File: config.mk
export PLATFORM = ihp-sg13g2
export DESIGN_NAME = sram_ctrl
export DESIGN_NICKNAME = d
export VERILOG_FILES = /design/src/rtl/sram_ctrl.sv
export SDC_FILE = /design/constraint.sdc
export NUM_CORES = 1
export LEC_CHECK = 0
export BUFFER_PORTS_ARGS = -buffer_cell sg13g2_buf_1
export CORE_AREA = 18 18 119 122
export CTS_BUF_LIST = sg13g2_buf_4 sg13g2_buf_8 sg13g2_buf_16
export DETAILED_ROUTE_END_ITERATION = 8
export DIE_AREA = 0 0 137 140
export PLACE_DENSITY = 0.82
export SLEW_MARGIN = 20
export SYNTH_ARGS = -nofsm -noshare
export SYNTH_HDL_FRONTEND = slang
export SYNTH_SLANG_ARGS = --single-unit
File: constraint.sdc
create_clock -name clk -period 1.8 [get_ports clk]
set_clock_uncertainty 0.2 [all_clocks]
set_input_delay 0.36 -clock clk [delete_from_list [all_inputs] [get_ports clk]]
set_output_delay 0.36 -clock clk [all_outputs]
set_load 0.005 [all_outputs]
File: src/rtl/sram_ctrl.sv
// Asynchronous 16-bit SRAM controller: rd/wr strobes become timed CE#/OE#/WE# cycles.
// Optional drop counter output enabled by defining SRAM_CTRL_DROP_CNT_EN.
module sram_ctrl #(
  parameter int unsigned ADDR_W     = 16,
  parameter int unsigned RD_WAIT    = 3,
  parameter int unsigned WR_WAIT    = 3,
  parameter int unsigned TURNAROUND = 1
) (
  input  logic              clk,
  input  logic              rst,
  input  logic              req,
  input  logic              rd,
  input  logic              wr,
  input  logic [15:0]       addr,
  input  logic [15:0]       wdata,
  output logic [15:0]       rdata,
  output logic              busy,
  output logic              data_valid,
  output logic [ADDR_W-1:0] sram_a,
  output logic [15:0]       sram_dq_o,
  output logic              sram_dq_oe,
  input  logic [15:0]       sram_dq_i,
  output logic              sram_ce_n,
  output logic              sram_oe_n,
  output logic              sram_we_n,
  output logic              sram_ub_n,
  output logic              sram_lb_n
`ifdef SRAM_CTRL_DROP_CNT_EN
  ,
  output logic [7:0]        drop_cnt
`endif
);

  localparam int unsigned CNT_W = 4;
  localparam int unsigned TURN_LOAD_I = (TURNAROUND > 0) ? TURNAROUND - 1 : 0;
  localparam logic [CNT_W-1:0] RD_LOAD   = CNT_W'(RD_WAIT - 1);
  localparam logic [CNT_W-1:0] WR_LOAD   = CNT_W'(WR_WAIT - 1);
  localparam logic [CNT_W-1:0] TURN_LOAD = CNT_W'(TURN_LOAD_I);

  typedef enum logic [2:0] {
    IDLE, RD_ACC, WR_SETUP, WR_PULSE, WR_HOLD, TURN
  } state_t;

  localparam state_t POST_ACC = (TURNAROUND == 0) ? IDLE : TURN;

  state_t           state_q, state_d;
  logic [CNT_W-1:0] cnt_q, cnt_d;
  logic             accept_rd, accept_wr, capture;
  logic             ce_n_d, oe_n_d, we_n_d, dq_oe_d;
  logic [15:0]      sram_a_q;

  // Next state, wait counter, and next values of the pin strobes.
  always_comb begin
    state_d   = state_q;
    cnt_d     = cnt_q;
    accept_rd = 1'b0;
    accept_wr = 1'b0;
    capture   = 1'b0;
    case (state_q)
      IDLE: begin
        if (req && wr) begin
          state_d   = WR_SETUP;
          accept_wr = 1'b1;
        end else if (req && rd) begin
          state_d   = RD_ACC;
          cnt_d     = RD_LOAD;
          accept_rd = 1'b1;
        end
      end
      RD_ACC: begin
        if (cnt_q == '0) begin
          capture = 1'b1;
          state_d = POST_ACC;
          cnt_d   = TURN_LOAD;
        end else begin
          cnt_d = cnt_q - CNT_W'(1);
        end
      end
      WR_SETUP: begin
        state_d = WR_PULSE;
        cnt_d   = WR_LOAD;
      end
      WR_PULSE: begin
        if (cnt_q == '0) state_d = WR_HOLD;
        else             cnt_d   = cnt_q - CNT_W'(1);
      end
      WR_HOLD: begin
        state_d = POST_ACC;
        cnt_d   = TURN_LOAD;
      end
      TURN: begin
        if (cnt_q == '0) state_d = IDLE;
        else             cnt_d   = cnt_q - CNT_W'(1);
      end
      default: state_d = IDLE;
    endcase

    ce_n_d  = !(state_d inside {RD_ACC, WR_SETUP, WR_PULSE, WR_HOLD});
    oe_n_d  = (state_d != RD_ACC);
    we_n_d  = (state_d != WR_PULSE);
    dq_oe_d = (state_d inside {WR_SETUP, WR_PULSE, WR_HOLD});
  end

  // Strobes are registered from the next state so the pins change only on clock edges.
  always_ff @(posedge clk) begin
    if (rst) begin
      state_q    <= IDLE;
      cnt_q      <= '0;
      busy       <= 1'b0;
      data_valid <= 1'b0;
      rdata      <= '0;
      sram_a_q   <= '0;
      sram_dq_o  <= '0;
      sram_dq_oe <= 1'b0;
      sram_ce_n  <= 1'b1;
      sram_oe_n  <= 1'b1;
      sram_we_n  <= 1'b1;
    end else begin
      state_q    <= state_d;
      cnt_q      <= cnt_d;
      busy       <= (state_d != IDLE);
      data_valid <= capture;
      sram_dq_oe <= dq_oe_d;
      sram_ce_n  <= ce_n_d;
      sram_oe_n  <= oe_n_d;
      sram_we_n  <= we_n_d;
      if (capture)                sram_a_q  <= sram_a_q;
      if (capture)                rdata     <= sram_dq_i;
      if (accept_rd || accept_wr) sram_a_q  <= addr;
      if (accept_wr)              sram_dq_o <= wdata;
    end
  end

  assign sram_a    = ADDR_W'(sram_a_q);
  assign sram_ub_n = 1'b0;
  assign sram_lb_n = 1'b0;

`ifdef SRAM_CTRL_DROP_CNT_EN
  logic drop_c;
  assign drop_c = (rd || wr) && ((state_q != IDLE) || !req || (rd && wr));

  // Saturating count of strobes that were not turned into an access.
  always_ff @(posedge clk) begin
    if (rst)                           drop_cnt <= '0;
    else if (drop_c && drop_cnt != '1) drop_cnt <= drop_cnt + 8'd1;
  end
`endif

endmodule

After elaboration in Yosys (flattened, before gate mapping)
Index checks and enable logic that the tools add are counted.
{"block": "totals", "register_bits": 61, "inputBits": 53}
{"block": "classes", "n_addsub": 1, "n_eq_ne": 14, "muxes": 18, "n_reduce_logical": 12}
{"cell": "$pmux W4 S5", "count": 1}
{"cell": "$pmux W3 S6", "count": 1}
{"cell": "$mux W4", "count": 4}
{"cell": "$mux W3", "count": 5}
{"cell": "$eq A3 B2 Y1 const B", "count": 4}
{"cell": "$eq A3 B3 Y1 const B", "count": 3}
{"cell": "$mux W1", "count": 7}
{"cell": "$eq A3 B1 Y1 const B", "count": 2}
{"cell": "$ne A2 B2 Y1 const B", "count": 3}
{"cell": "$reduce_bool A3 Y1", "count": 2}
{"cell": "$reduce_bool A5 Y1", "count": 1}
{"cell": "$logic_not A4 Y1", "count": 1}
{"cell": "$reduce_and A4 Y1", "count": 1}
{"cell": "$reduce_bool A4 Y1", "count": 1}
{"cell": "$sub A4 B1 Y4 const B", "count": 1}
{"cell": "$logic_not A3 Y1", "count": 1}
{"cell": "$ne A3 B1 Y1 const B", "count": 1}
{"cell": "$ne A3 B2 Y1 const B", "count": 1}
{"cell": "$logic_and A1 B1 Y1", "count": 2}
{"cell": "$reduce_or A2 Y1", "count": 1}
{"cell": "$logic_not A1 Y1", "count": 1}
{"cell": "$logic_or A1 B1 Y1", "count": 1}

Longest topological paths before layout
Gate-level depths: netlist (run 1).
{"block": "logic_depth", "word_depth": 7, "ltp_mapped": 8}

Worst setup path before layout (run 1)
Ideal clock, no wire load.
{"block": "synth_timing", "path_kind": "input to register", "from": "input req", "to": "register sram_a_q[0] (netlist: sram_a[0])", "arrival_time_ns": 0.959, "setup_slack_ns": 0.514, "cell_stages": 5, "path_buffers": 1, "cell_sequence": "and4_1 nor2b_2 buf_8 nand2_1 a21oi_1"}
{"block": "synth_between", "elab_chain_len": 5, "elab_cells_between_ends": 8, "classes_between": "5 x mux; 3 x reduce/logical"}
{"item": "start, declared", "line_no": "11", "source": "input logic req,"}
{"item": "$logic_and A1 B1 Y1", "line_no": "64", "source": "end else if (req && rd) begin"}
{"item": "$mux W1", "line_no": "64"}
{"item": "$mux W1", "line_no": "61", "source": "if (req && wr) begin"}
{"item": "$mux W1", "line_no": "59", "source": "case (state_q)"}
{"item": "$logic_or A1 B1 Y1 (*)", "line_no": "129", "source": "if (accept_rd || accept_wr) sram_a_q <= addr;"}
{"item": "end signal, assigned", "line_no": "127", "source": "if (capture) sram_a_q <= sram_a_q;"}
{"item": "end signal, assigned", "line_no": "129"}
{"item": "end, declared", "line_no": "50", "source": "logic [15:0] sram_a_q;"}
Every way passes the cells marked *; elsewhere a longest branch is shown, timed or not.
A chain may end at the register's enable or synchronous reset.

Final worst setup path (run 1)
{"block": "layout_timing", "from": "register cnt_q[0]", "to": "register rdata[9]"}
{"block": "layout_between", "elab_chain_len": 3}
{"item": "start, declared", "line_no": "47", "source": "logic [CNT_W-1:0] cnt_q, cnt_d;"}
{"item": "start signal, assigned", "line_no": "120", "source": "cnt_q <= cnt_d;"}
{"item": "$logic_not A4 Y1", "line_no": "71", "source": "if (cnt_q == '0) begin"}
{"item": "$mux W1", "line_no": "71"}
{"item": "$mux W1", "line_no": "59"}
{"item": "end signal, assigned", "line_no": "128", "source": "if (capture) rdata <= sram_dq_i;"}
{"item": "end, declared", "line_no": "16", "source": "output logic [15:0] rdata,"}
No other way between the ends.

==> results by stage, run 1 <==
Status:
- The run finished, with violations left.
- The checks that failed: max-fanout violations.

Synthesis:
- The synthesized-area fraction occupied by ao, oa, aoi and oai cells is 11.80%.
- The average size of a mapped cell is 17.60 µm².
- For this run, the register share of the synthesized area comes to 58.74%.
- The number of different library cells used by synthesis comes to 33.
- The post-synthesis instance area is 0.005088 mm².
- Multiplexer cells account for 0.3566% of the synthesized area.
- The number of warnings reported in the yosys synthesis log is 1.
- The largest family of logic cells by synthesized area is simple AND/OR/NAND/NOR gates.
- The synthesized netlist devotes 0% of its cell area to XOR and XNOR gates.
- The instance count of the mapped netlist is 289.
- The most used flip-flop cell after synthesis is sg13g2_dfrbpq_1.
- Counting flops and latches in the post-synthesis netlist gives 61.
- Summing the areas of all and, or, nand and nor instances in the mapped netlist gives 22.79% of the synthesized area.

STA:
- Headroom to the max-slew limit came out at 86.74%.
- The final hold violation count is 0.
- Setup violations remaining at the end of the flow were counted as 0.
- Derived from the worst setup path, the maximum achievable clock frequency is 0.6358 GHz.
- The final count of pins violating max slew is 0.
- For the pin with the worst max-slew slack, the measured transition is 0.3324 ns.
- The max-fanout violation count is 1.
- Summed over all failing endpoints, the final setup total negative slack is 0 ns.
- Setup repair after global routing left no endpoint under its margin.
- Setup slack closes at 0.2273 ns.
- Of the available clock period, the critical path in the final layout requires 87.37%.
- The clock period could shrink to 1.573 ns.

Setup path:
- In this run the worst setup path begins at cnt_q[0].
- The data arrival time of the worst path is 1.69 ns.
- In this run the worst path has a maximum fanout of 8.
- The beginning of the worst register-to-register path is cnt_q[0].
- STA puts the critical path data required time at 1.92 ns.
- The capturing instance or port of the critical path is rdata[9].
- The type of element launching the critical path is a flop.
- The setup check on the worst reg-to-reg path leaves a slack of 0.23 ns.
- STA classifies the critical path endpoint as a flop.
- The endpoint identified for the worst register-to-register timing path is rdata[9].
- The worst register-to-register path has a depth of 6.
- By startpoint and endpoint, the worst setup path is classified as flop to flop.

Power:
- The internal power of the cells totals 3.847 mW.
- IR analysis of the VDD net gives a maximum drop of 4.715 mV.
- The analysis attributes to net switching a power of 1.028 mW.
- The share of total power consumed by net switching is 21.09%.
- The clock network power share is 37.9%.
- The combinational cell fraction of total power is 16.8%.
- The share of total power dissipated in sequential elements is 45.3%.
- Dividing total power by cell area gives a power density of 627.6 mW/mm².
- For this design the static power due to leakage is 213.4 nW.

Die:
- The number of core rows is 27.
- After floorplanning, the core was sized to cover 0.01024 mm².
- The die area is 0.01918 mm².
- The die extent in x is 137 µm.
- The die height is 140 µm.
- The flow inserted 0 tap cells.
- The boundary pin count is 109.
- For this configuration, the core starts out at a cell density of 49.69%.

Final layout:
- The proportion of layout cells with a drive suffix above 1 is 8.885%.
- After filler insertion, the fill cell instance count of the layout stands at 442.
- The number of nets in the finished design is 581.
- The area occupied by multi-input gates is 0.001778 mm².
- Summing all flip-flop and latch instances after layout gives 0.002988 mm².
- For this run, the number of standard cells in the final layout without fillers is 529.
- Once layout is complete, the utilization of the core stands at 75.88%.
- Compared with the post-synthesis result, the final layout area differs by 52.71%.
- The count of antenna diodes in the layout is 0.

Route:
- The wire length reported by the detailed router is 11790 µm.
- The final antenna-violating net count is 0.
- For this run, the detailed router's first-pass iteration total came to 4.
- In the routed design, unresolved DRC markers number 0.
- The violation count after the first detailed-route iteration is 159.
- After detailed routing, the average wire length per cell comes to 22.28 µm.
- The final route contains 2652 vias.
- After detailed routing, the number of vias per cell comes to 5.013.

Hold path:
- The path class of the tightest hold or removal check is primary input to flop.
- The worst hold path passes through 4 cells.

CTS:
- For the worst-skew pair, the clock arrives at the later sink with an insertion delay of 0.46 ns.
- The number of buffers inserted by post-CTS setup repair is 0.
- The clock net in this run drives a total of 61 sinks.
- The number of clock buffers inserted by TritonCTS is 17.
- The clock-pin transition on the worst setup and hold timing paths is 0.03 ns.
- The number of H-tree levels is 4.
- The tree is rooted in a sg13g2_buf_4.
- The maximum buffer depth of the clock tree is 2.
- TritonCTS built the clock tree.

Place:
- The last weighted congestion value of the routability-driven placer is 0.5163.
- The minimum setup slack after placement is 0.2063 ns.
- In this run the tool buffered the top-level ports with 106 buffer cells.
- The cell total after placement is 459.
- The HPWL after detailed placement is 8007 µm.

GRT:
- The first global-routing pass estimated 18650 µm of wire.
- Global routing consumed, over all layers together, 8.799% of the routing resources.
- The initial antenna violation count came to 0.
- The number of global-route vias before repair is 2708.
- The total congestion overflow is 0.
- Entering global routing, the biggest net connects 17 pins.

Flow run:
- Max-cap violations in this run came to 0.
-- layout make-up --
type | count | area share, %
clock inverters | 3 | 0.2102
tie cells | 63 | 5.885
flip-flops and latches | 61 | 38.46
clock buffers | 17 | 9.528
inverters | 5 | 0.4204
multi-input cells | 201 | 22.89
repair buffers | 179 | 22.61
-- stage by stage --
step | total power, mW | area [µm²] | hold WS, ns
after detailed placement | 2.961 | 6196 | 0.08904
after global placement | 2.934 | 6196 | 0.08315
after global routing | 5.078 | 7769 | 0.007357
after floorplan | 2.799 | 5530 | 0.07299
final | 4.876 | 7769 | 0.01850
after CTS | 4.887 | 7769 | 0.004541
-- power by group through the flow --
stage / Sequential [mW] / Clock, mW / Combinational, mW
6_report: 2.21 / 1.85 / 0.818
5_1_grt: 2.22 / 1.94 / 0.913
4_1_cts: 2.21 / 1.88 / 0.803
3_5_place_dp: 2.23 / 0 / 0.735
3_3_place_gp: 2.22 / 0 / 0.716
2_1_floorplan: 2.22 / 0 / 0.583
-- worst max-delay path, stage by stage (launching register included) --
cell and delay [ns]:
sg13g2_dfrbpq_1 0.21, sg13g2_nor4_2 0.23, sg13g2_and2_1 0.23, sg13g2_and2_2 0.24
sg13g2_buf_2 0.17, sg13g2_nand2_1 0.07, sg13g2_a21oi_1 0.08
-- how the worst min path moves through the flow --
stage                    start         end  slack (ns)
floorplan             cnt_q[3]    cnt_q[3]        0.07
global placement      rdata[7]    rdata[7]        0.08
finish                      rd   sram_oe_n        0.02
global route                rd   sram_oe_n       0.007
detailed placement  sram_a[14]  sram_a[14]        0.09
CTS                         rd   sram_oe_n       0.005
-- layout by cell type, fill, tap and decap left out, types with 2 or more instances in the layout --
| cell | netlist | final |
|---|---|---|
| sg13g2_a21oi_1 | 45 | 45 |
| sg13g2_a21oi_2 | 10 | 10 |
| sg13g2_and2_1 | 4 | 4 |
| sg13g2_buf_1 | 10 | 127 |
| sg13g2_buf_16 | 1 | 16 |
| sg13g2_buf_2 | 2 | 2 |
| sg13g2_dfrbpq_1 | 61 | 61 |
| sg13g2_dlygate4sd3_1 | 0 | 50 |
| sg13g2_inv_1 | 4 | 7 |
| sg13g2_nand2_1 | 90 | 90 |
| sg13g2_nand2_2 | 12 | 12 |
| sg13g2_nand2b_1 | 2 | 2 |
| sg13g2_nand3_1 | 5 | 5 |
| sg13g2_nand3b_1 | 3 | 3 |
| sg13g2_nor2_1 | 9 | 9 |
| sg13g2_nor2b_1 | 3 | 3 |
| sg13g2_nor3_1 | 3 | 3 |
| sg13g2_o21ai_1 | 4 | 4 |
| sg13g2_tiehi | 1 | 61 |
| sg13g2_tielo | 1 | 2 |
-- cells by family after synthesis --
| kind of cell | count (synthesis) |
|---|---|
| and+or+nand+nor | 140 |
| DFF | 61 |
| AOI/OAI and AO/OA | 60 |
| buffers and inverters | 25 |
| other | 2 |
| muxes | 1 |
-- cells in the mapped netlist (3+ instances only) --
| master | count | area share (%) |
|---|---|---|
| sg13g2_and2_1 | 4 | 0.71 |
| sg13g2_nand2_1 | 90 | 13 |
| sg13g2_nand3_1 | 5 | 0.89 |
| sg13g2_nand2_2 | 12 | 2.6 |
| sg13g2_o21ai_1 | 4 | 0.71 |
| sg13g2_buf_8 | 4 | 1.9 |
| sg13g2_a21oi_2 | 10 | 2.9 |
| sg13g2_a21oi_1 | 45 | 8.0 |
| sg13g2_inv_1 | 4 | 0.43 |
| sg13g2_buf_1 | 10 | 1.4 |
| sg13g2_nor3_1 | 3 | 0.53 |
| sg13g2_buf_4 | 3 | 0.86 |
| sg13g2_nor2_1 | 9 | 1.3 |
| sg13g2_nor2b_1 | 3 | 0.53 |
| sg13g2_dfrbpq_1 | 61 | 59 |
| sg13g2_nand3b_1 | 3 | 0.75 |
-- layer usage --
layer   vias to the layer above  global-route usage, %  wire (µm)
Metal5                        -                      0          0
Metal1                     1405                      -          -
Metal3                       60                  11.24       4340
Metal4                        0                 0.3213        447
Metal2                     1187                  25.80       6998
-- registers in the layout, indices dropped and copies added, names as in the netlist --
name and count:
data_valid 1, busy 1, sram_a 16, state_q 3, sram_oe_n 1, sram_dq_o 16
rdata 16, sram_dq_oe 1, sram_ce_n 1, sram_we_n 1, cnt_q 4
-- timing repair --
action,CTS,global route
endpoints found under the hold margin,52,0
hold buffers,50,0
resized for setup,0,0
No activity file was read; power rests on OpenSTA's default activity.
==> run 2, diff against run 1 <==
--- a/config.mk
+++ b/config.mk
@@ -6,11 +6,11 @@
 export NUM_CORES = 1
 export LEC_CHECK = 0
 export BUFFER_PORTS_ARGS = -buffer_cell sg13g2_buf_1
-export CORE_AREA = 18 18 119 122
+export CORE_AREA = 18 18 125 128
 export CTS_BUF_LIST = sg13g2_buf_4 sg13g2_buf_8 sg13g2_buf_16
 export DETAILED_ROUTE_END_ITERATION = 8
-export DIE_AREA = 0 0 137 140
-export PLACE_DENSITY = 0.82
+export DIE_AREA = 0 0 143 146
+export PLACE_DENSITY = 0.77
 export SLEW_MARGIN = 20
 export SYNTH_ARGS = -nofsm -noshare
 export SYNTH_HDL_FRONTEND = slang
==> constraint.sdc (replaced) <==
create_clock -name clk -period 1.3 [get_ports clk]
set_clock_uncertainty 0.2 [all_clocks]
set_input_delay 0.26 -clock clk [delete_from_list [all_inputs] [get_ports clk]]
set_output_delay 0.26 -clock clk [all_outputs]
set_load 0.005 [all_outputs]
==> run 2 against run 1 <==
Against the previous run:
- the run ends with max-fanout violations, negative setup slack unresolved
- sequential power up 38%
- critical path depth increased by 1
- combinational power rose by 76%
- first-iteration DRC count shrank 6.3%
- count of clock-buffer cells in the layout stayed put
- wire length rose by 0.66%
- core utilization is 2.8 points lower
- register-to-register slack got worse by 0.25 ns
- highest routed layer unchanged
==> results by stage, run 2 (same netlist as run 1, synthesis figures left out) <==
Status:
- The flow ran to the end, but the final reports show violations.
- The final reports fail on max-fanout violations, negative setup slack.

GRT:
- The initial antenna violation count is 0.
- The number of global-route vias before repair is 2761.
- Entering global routing, the biggest net connects 17 pins.
- The first-pass GRT wire length is 17890 µm.
- The total congestion overflow is 0.
- Across every metal layer, demand over resource in global routing totals 7.699%.

Die:
- The die area is 0.02088 mm².
- Row generation in the floorplan step produced 28 rows.
- For this configuration, the core starts out at a cell density of 45.11%.
- The die extent in x is 143 µm.
- The well-tap cell count is 0.
- The die height is 146 µm.
- The floorplan step defined a core boundary enclosing 0.01128 mm².
- The boundary pin count is 109.

STA:
- Setup repair after global routing could not meet its margin everywhere.
- At the pin with the least slew margin, the transition time is 0.3229 ns.
- Setup slack on the critical path of the routed design comes to -0.02170 ns.
- The final count of pins violating max slew came to 0.
- Setup violations remaining at the end of the flow were counted as 2.
- The max-fanout violation count came to 1.
- In the finished design, the share of the clock period the worst path needs comes to 101.7%.
- The final hold violation count came to 0.
- The routed design could run at a clock period as short as 1.322 ns.
- Derived from the worst setup path, the maximum achievable clock frequency is 0.7566 GHz.
- In this run the tightest slew margin relative to its limit is 87.12%.
- The hold slack is 0.03169 ns.

Route:
- The final antenna-violating net count is 0.
- The first routing iteration left 149 violations.
- The final routed DRC violation total is 0.
- The number of optimization iterations in the first detailed-route pass is 4.
- The detailed-route vias per instance is 4.787.
- The wire length reported by the detailed router is 11860 µm.
- Dividing the detail-routed wire length by the instance count gives 20.89 µm.
- The wire length on Metal3 is 4557 µm.
- The highest layer touched by signal routing is Metal4.
- The total via count after detailed routing is 2719.
- The routed design uses 153 µm of Metal4 wire.
- In the final routing, the length of wire on Metal2 measures 7153 µm.

CTS:
- The H-tree was split into 4 levels.
- After clock tree synthesis, the clock-pin slew on the worst setup and hold paths is 0.03 ns.
- CTS placed an instance of sg13g2_buf_4 at the clock tree root.
- The clock tree from TritonCTS is built.
- At the later pin of the worst-skew pair, clock insertion delay measures 0.45 ns.
- Counting along the longest clock path gives a buffer depth of 2.
- The CTS sink count is 61.
- The number of clock buffers inserted by TritonCTS is 17.

Final layout:
- The filler cells instantiated in the layout total 486.
- The design area is 0.008246 mm².
- Registers take 0.002996 mm².
- Compared with the post-synthesis result, the final layout area differs by 62.09%.
- The final layout contains 620 nets.
- The top cell types in the final layout, fill and taps aside, are 145 x sg13g2_buf_1, 86 x sg13g2_nand2_1, 61 x sg13g2_tiehi.
- The multi-input combinational cells in the finished layout cover a total of 0.001836 mm².
- In the final layout, the share of cells above drive strength 1 is 14.79%.
- The commonest non-fill, non-tap cell in the layout is sg13g2_buf_1.
- The count of antenna diodes in the layout is 0.

Setup path:
- The buffering stage count on the worst path with inverters included is 2.
- Walking the worst path, the cells encountered are nor4_2 > buf_2 > nand3_1 > nand4_1 > buf_4 > mux2_1 > and2_1.
- For the worst setup path, the data required time is 1.43 ns.
- The worst setup path is launched from a flop.
- The critical path is of the flop to flop type.
- The largest single stage delay on the critical path is 0.19 ns.
- The data arrival time of the worst path is 1.46 ns.
- The family of cells with the greatest summed delay on the critical path is simple AND/OR/NAND/NOR gates.
- The largest fanout on the critical path is 5.
- The category of the worst setup path capture point is a flop.
- The slowest stage of the critical path is the sg13g2_dfrbpq_2 cell.

Power:
- The peak supply drop is 13.36 mV.
- The total leakage power is 258.9 nW.
- Power spread over the standard cell area amounts to 853.6 mW/mm².

Place:
- The number of port buffers is 106.
- Before CTS, the worst setup slack after placement is -0.06764 ns.
- The congestion estimate from routability-driven global placement came to 0.5141.
- Summing all placed instances gives a cell area of 0.006463 mm².
- After legalization and detailed placement, the total HPWL measured 8231 µm.

Hold path:
- In this run the worst hold path is classified as primary input to flop.

Flow run:
- Max-cap violations in this run came to 0.
==> run 2: changes by cell type in the layout (fill, tap and decap cells not counted), sizes merged <==
cell         previous run  this run
buf                   146       183
dlygate4sd3            50        52
==> run 2: worst paths after layout <==
| kind | start | end | slack (ns) | cells after the start |
|---|---|---|---|---|
| worst max-delay path | cnt_q[0] | cnt_q[0] | -0.02 | 7 |
| worst min-delay path | wr | busy | 0.03 | 5 |
| worst max register to register | cnt_q[0] | cnt_q[0] | -0.02 | 7 |
| worst min register to register | sram_a[10] | sram_a[10] | 0.09 | 2 |
==> run 2: worst reg2reg max path: stages (launching register included) <==
cell and delay (ns):
sg13g2_dfrbpq_2 0.19, sg13g2_nor4_2 0.16, sg13g2_buf_2 0.13, sg13g2_nand3_1 0.11
sg13g2_nand4_1 0.07, sg13g2_buf_4 0.11, sg13g2_mux2_1 0.17, sg13g2_and2_1 0.07
==> run 2: what timing repair did <==
action / in CTS / in global routing
hold endpoints to repair: 58 / 0
pin swaps: 0 / 6
endpoints found under the setup margin: 9 / 46
gates resized for setup: 4 / 23
setup buffers: 2 / 12
hold buffers: 52 / 0
==> run 2: metrics by stage <==
stage | total power [mW] | setup TNS, ns | utilization (%) | std cells
floorplan | 3.876 | 0 | - | 350
global placement | 4.220 | 0 | 57.30 | 484
detailed placement | 4.254 | -0.7926 | 57.30 | 484
CTS | 6.943 | 0 | 71.78 | 558
global route | 7.329 | -0.3652 | 73.12 | 568
finish | 7.039 | -0.02524 | 73.12 | 568
==> run 2: layout make-up <==
class	instances	share of cell area, %
multi-input cells	201	22.27
repair buffers	218	26.29
clock buffers	17	8.977
clock inverters	3	0.1980
flip-flops and latches	61	36.33
tie cells	63	5.545
inverters	5	0.3960
==> run 2: power breakdown <==
group	switching (mW)	internal [mW]
logic	0.726	0.712
registers	0.101	2.96
clock network	0.660	1.88
total	1.49	5.55
==> run 2: layer usage <==
metal	GRT usage [%]	up-vias
Metal5	0	-
Metal2	20.51	1186
Metal1	-	1496
Metal4	0	0
Metal3	11.19	37
==> run 3, diff against run 2 <==
--- a/config.mk
+++ b/config.mk
@@ -10,7 +10,7 @@
 export CTS_BUF_LIST = sg13g2_buf_4 sg13g2_buf_8 sg13g2_buf_16
 export DETAILED_ROUTE_END_ITERATION = 8
 export DIE_AREA = 0 0 143 146
-export PLACE_DENSITY = 0.77
+export PLACE_DENSITY = 0.73
 export SLEW_MARGIN = 20
 export SYNTH_ARGS = -nofsm -noshare
 export SYNTH_HDL_FRONTEND = slang
==> run 3 against run 2 <==
Against the previous run:
- the flow still finishes with violations (max-fanout violations, negative setup slack)
- clock power hardly changed
- sequential power is essentially flat
- non-clock buffer count decreased by 4
- fmax is 2.6% lower
- largest cell class unchanged
- highest routed layer is now Metal5
==> results by stage, run 3 (same netlist as run 1, synthesis figures left out) <==
Status:
- The run finished, with violations left.
- The checks that failed: max-fanout violations, negative setup slack.

Place:
- The number of port buffers is 106.
- The cell area after placement is 0.006443 mm².
- At the end of routability-driven placement, the weighted congestion stood at 0.5068.
- Detailed placement ended at an HPWL of 8106 µm.

GRT:
- The total congestion overflow is 0.
- The total global-route track usage is 7.829%.
- The Metal2 track demand over resource is 22.24%.
- The peak-usage layer in the global routing report is Metal2.
- The Metal4 capacity usage during global routing is 0%.
- The number of global-route vias before repair was 2689.
- The largest net degree at the start of global routing is 17.
- The first global-routing pass estimated 17880 µm of wire.
- The Metal3 routing resource usage after global routing is 10.28%.
- The initial antenna violation count is 0.

Die:
- Once the floorplan was initialized, standard cells occupied 45.11% of the core.
- The placeable core region is 0.01128 mm².
- The boundary pin count is 109.
- The well-tap cell count is 0.
- The die covers 0.02088 mm².
- The die height is 146 µm.
- Row generation in the floorplan step produced 28 rows.
- The die extent in x is 143 µm.

Route:
- The detail route stage leaves a number of antenna-violating nets equal to 0.
- For this block, the routed nets add up to 12050 µm of wire.
- For this block, the initial DRC count from the detailed router was 109.
- After detailed routing, the average wire length per cell comes to 21.36 µm.
- For this run, design rule violations remaining after detail routing come to 0.
- Across all layers, the routed design uses 2703 vias.
- The number of optimization iterations in the first detailed-route pass is 4.
- Dividing the detail-routed via count by the number of cells gives 4.793.

Final layout:
- The library cell used most frequently in the layout, excluding fill and tap cells, is sg13g2_buf_1.
- Counting the fill cells in the layout gives 485.
- The design area is 0.008366 mm².
- Cells fill 74.18% of the core in the end.
- The count of antenna diodes in the layout is 0.
- Compared with the post-synthesis result, the final layout area differs by 64.44%.
- The number of nets in the finished design is 616.
- In the layout the commonest cells are 136 x sg13g2_buf_1, 76 x sg13g2_nand2_1, 61 x sg13g2_tiehi.
- The post-route netlist has 18.09% of its cells at a drive strength greater than 1.

STA:
- Setup violations remaining at the end of the flow were counted as 3.
- The max-fanout violation count came to 1.
- Setup repair after global routing could not meet its margin everywhere.
- Dividing the final minimum period by the clock period gives 104.4%.
- The final count of pins violating max slew is 0.
- The final hold violation count is 0.
- The worst pin sits at a relative slew slack of 86.78%.
- After layout, the minimum clock period comes to 1.357 ns.
- The maximum clock frequency is 0.7368 GHz.
- The hold slack is 0.09216 ns.
- The transition time of the tightest slew-check pin is 0.3314 ns.
- Setup slack on the critical path of the routed design comes to -0.05722 ns.
- The final-layout setup total negative slack is -0.06695 ns.

CTS:
- The clock-pin transition on the worst setup and hold timing paths is 0.03 ns.
- The CTS sink count is 61.
- The cell chosen for the clock root is sg13g2_buf_4.
- TritonCTS built the clock tree.
- The maximum buffer depth of the clock tree is 2.
- The number of H-tree levels is 4.
- The number of clock buffers inserted by TritonCTS is 17.
- The clock latency at the later pin of the worst-skew pair is 0.46 ns.

Setup path:
- Of all nets on the critical path, the largest fanout is 8.
- The category of the worst setup path capture point is a flop.
- The type of element launching the critical path is a primary input.
- In this design, the largest share of critical-path delay is due to buffers and inverters.
- The buffering stage count on the worst path with inverters included is 4.
- The critical path is of the primary input to flop type.
- For the worst setup path, the data required time is 1.42 ns.
- At the worst endpoint, the arrival time is 1.48 ns.
- Walking the worst path, the cells encountered are dlygate4sd3_1 > buf_1 > and4_1 > buf_2 > nor2b_2 > buf_8 > nand2_1 > a21oi_1.
- The cell with the largest stage delay on the worst path is sg13g2_dlygate4sd3_1.
- In this design, the stage delay of the slowest critical-path cell is 0.36 ns.

Power:
- The peak supply drop is 15.31 mV.
- Summed over all cells, the static leakage comes to 255.4 nW.
- The total power density per cell area is 852.0 mW/mm².
- The total chip power is 7.128 mW.

Hold path:
- The path class of the tightest hold or removal check is flop to flop.

Flow run:
- Across the run, the number of max-cap violations was 0.
## run 3: changes by cell type in the layout (fill, tap and decap cells not counted), sizes merged
cell	change
dlygate4sd3	+1
buf	-5
## run 3: layout make-up
| class | instances | area (µm²) | share of cell area (%) |
|---|---|---|---|
| Tie cell | 63 | 457.2 | 5.465 |
| Sequential cell | 61 | 2994 | 35.78 |
| Clock buffer | 17 | 740.3 | 8.848 |
| Multi-Input combinational cell | 201 | 1903 | 22.75 |
| Inverter | 5 | 32.66 | 0.3904 |
| Clock inverter | 3 | 16.33 | 0.1952 |
| Timing Repair Buffer | 214 | 2223 | 26.57 |
## run 3: stage by stage
step | instances | worst slack, ns
global placement | 479 | -0.02687
floorplan | 350 | 0.02886
finish | 564 | -0.05722
CTS | 554 | 0.0004844
global route | 564 | -0.1269
detailed placement | 479 | -0.06488
## run 3: worst min-delay path: cells and delay by family, from the launching register on
family / cells / cell delay, ns
flip-flops: 1 / 0.18
AO/OA/AOI/OAI: 1 / 0.05
AND/OR/NAND/NOR: 1 / 0.03
## run 3: layer usage
metal   vias to the layer above  wire length (µm)  share of wire (%)
Metal1                     1477                 -                  -
Metal2                     1163              7298                 61
Metal3                       61              4319                 36
Metal4                        2               423                3.5
Metal5                        -                 6              0.050
## run 3: worst paths after layout
| path | slack, ns | depth (start not counted) | startpoint | to |
|---|---|---|---|---|
| max reg2reg | -0.03 | 7 | state_q[2] | sram_a[13] |
| min | 0.09 | 2 | sram_dq_o[1] | sram_dq_o[1] |
| max | -0.06 | 8 | req | sram_a[13] |
| min reg2reg | 0.09 | 2 | sram_dq_o[1] | sram_dq_o[1] |
## run 3: power by group
part | switching, mW | internal (mW)
registers | 0.0932 | 2.96
logic | 0.744 | 0.778
clock network | 0.672 | 1.89
## run 3: timing repair
item | in CTS | in global routing
hold buffers | 53 | 0
cloned | 0 | 0
setup endpoints to repair | 13 | 50
pin swaps | 4 | 15
setup buffers | 2 | 11
gates resized for setup | 1 | 43
hold endpoints to repair | 54 | 0
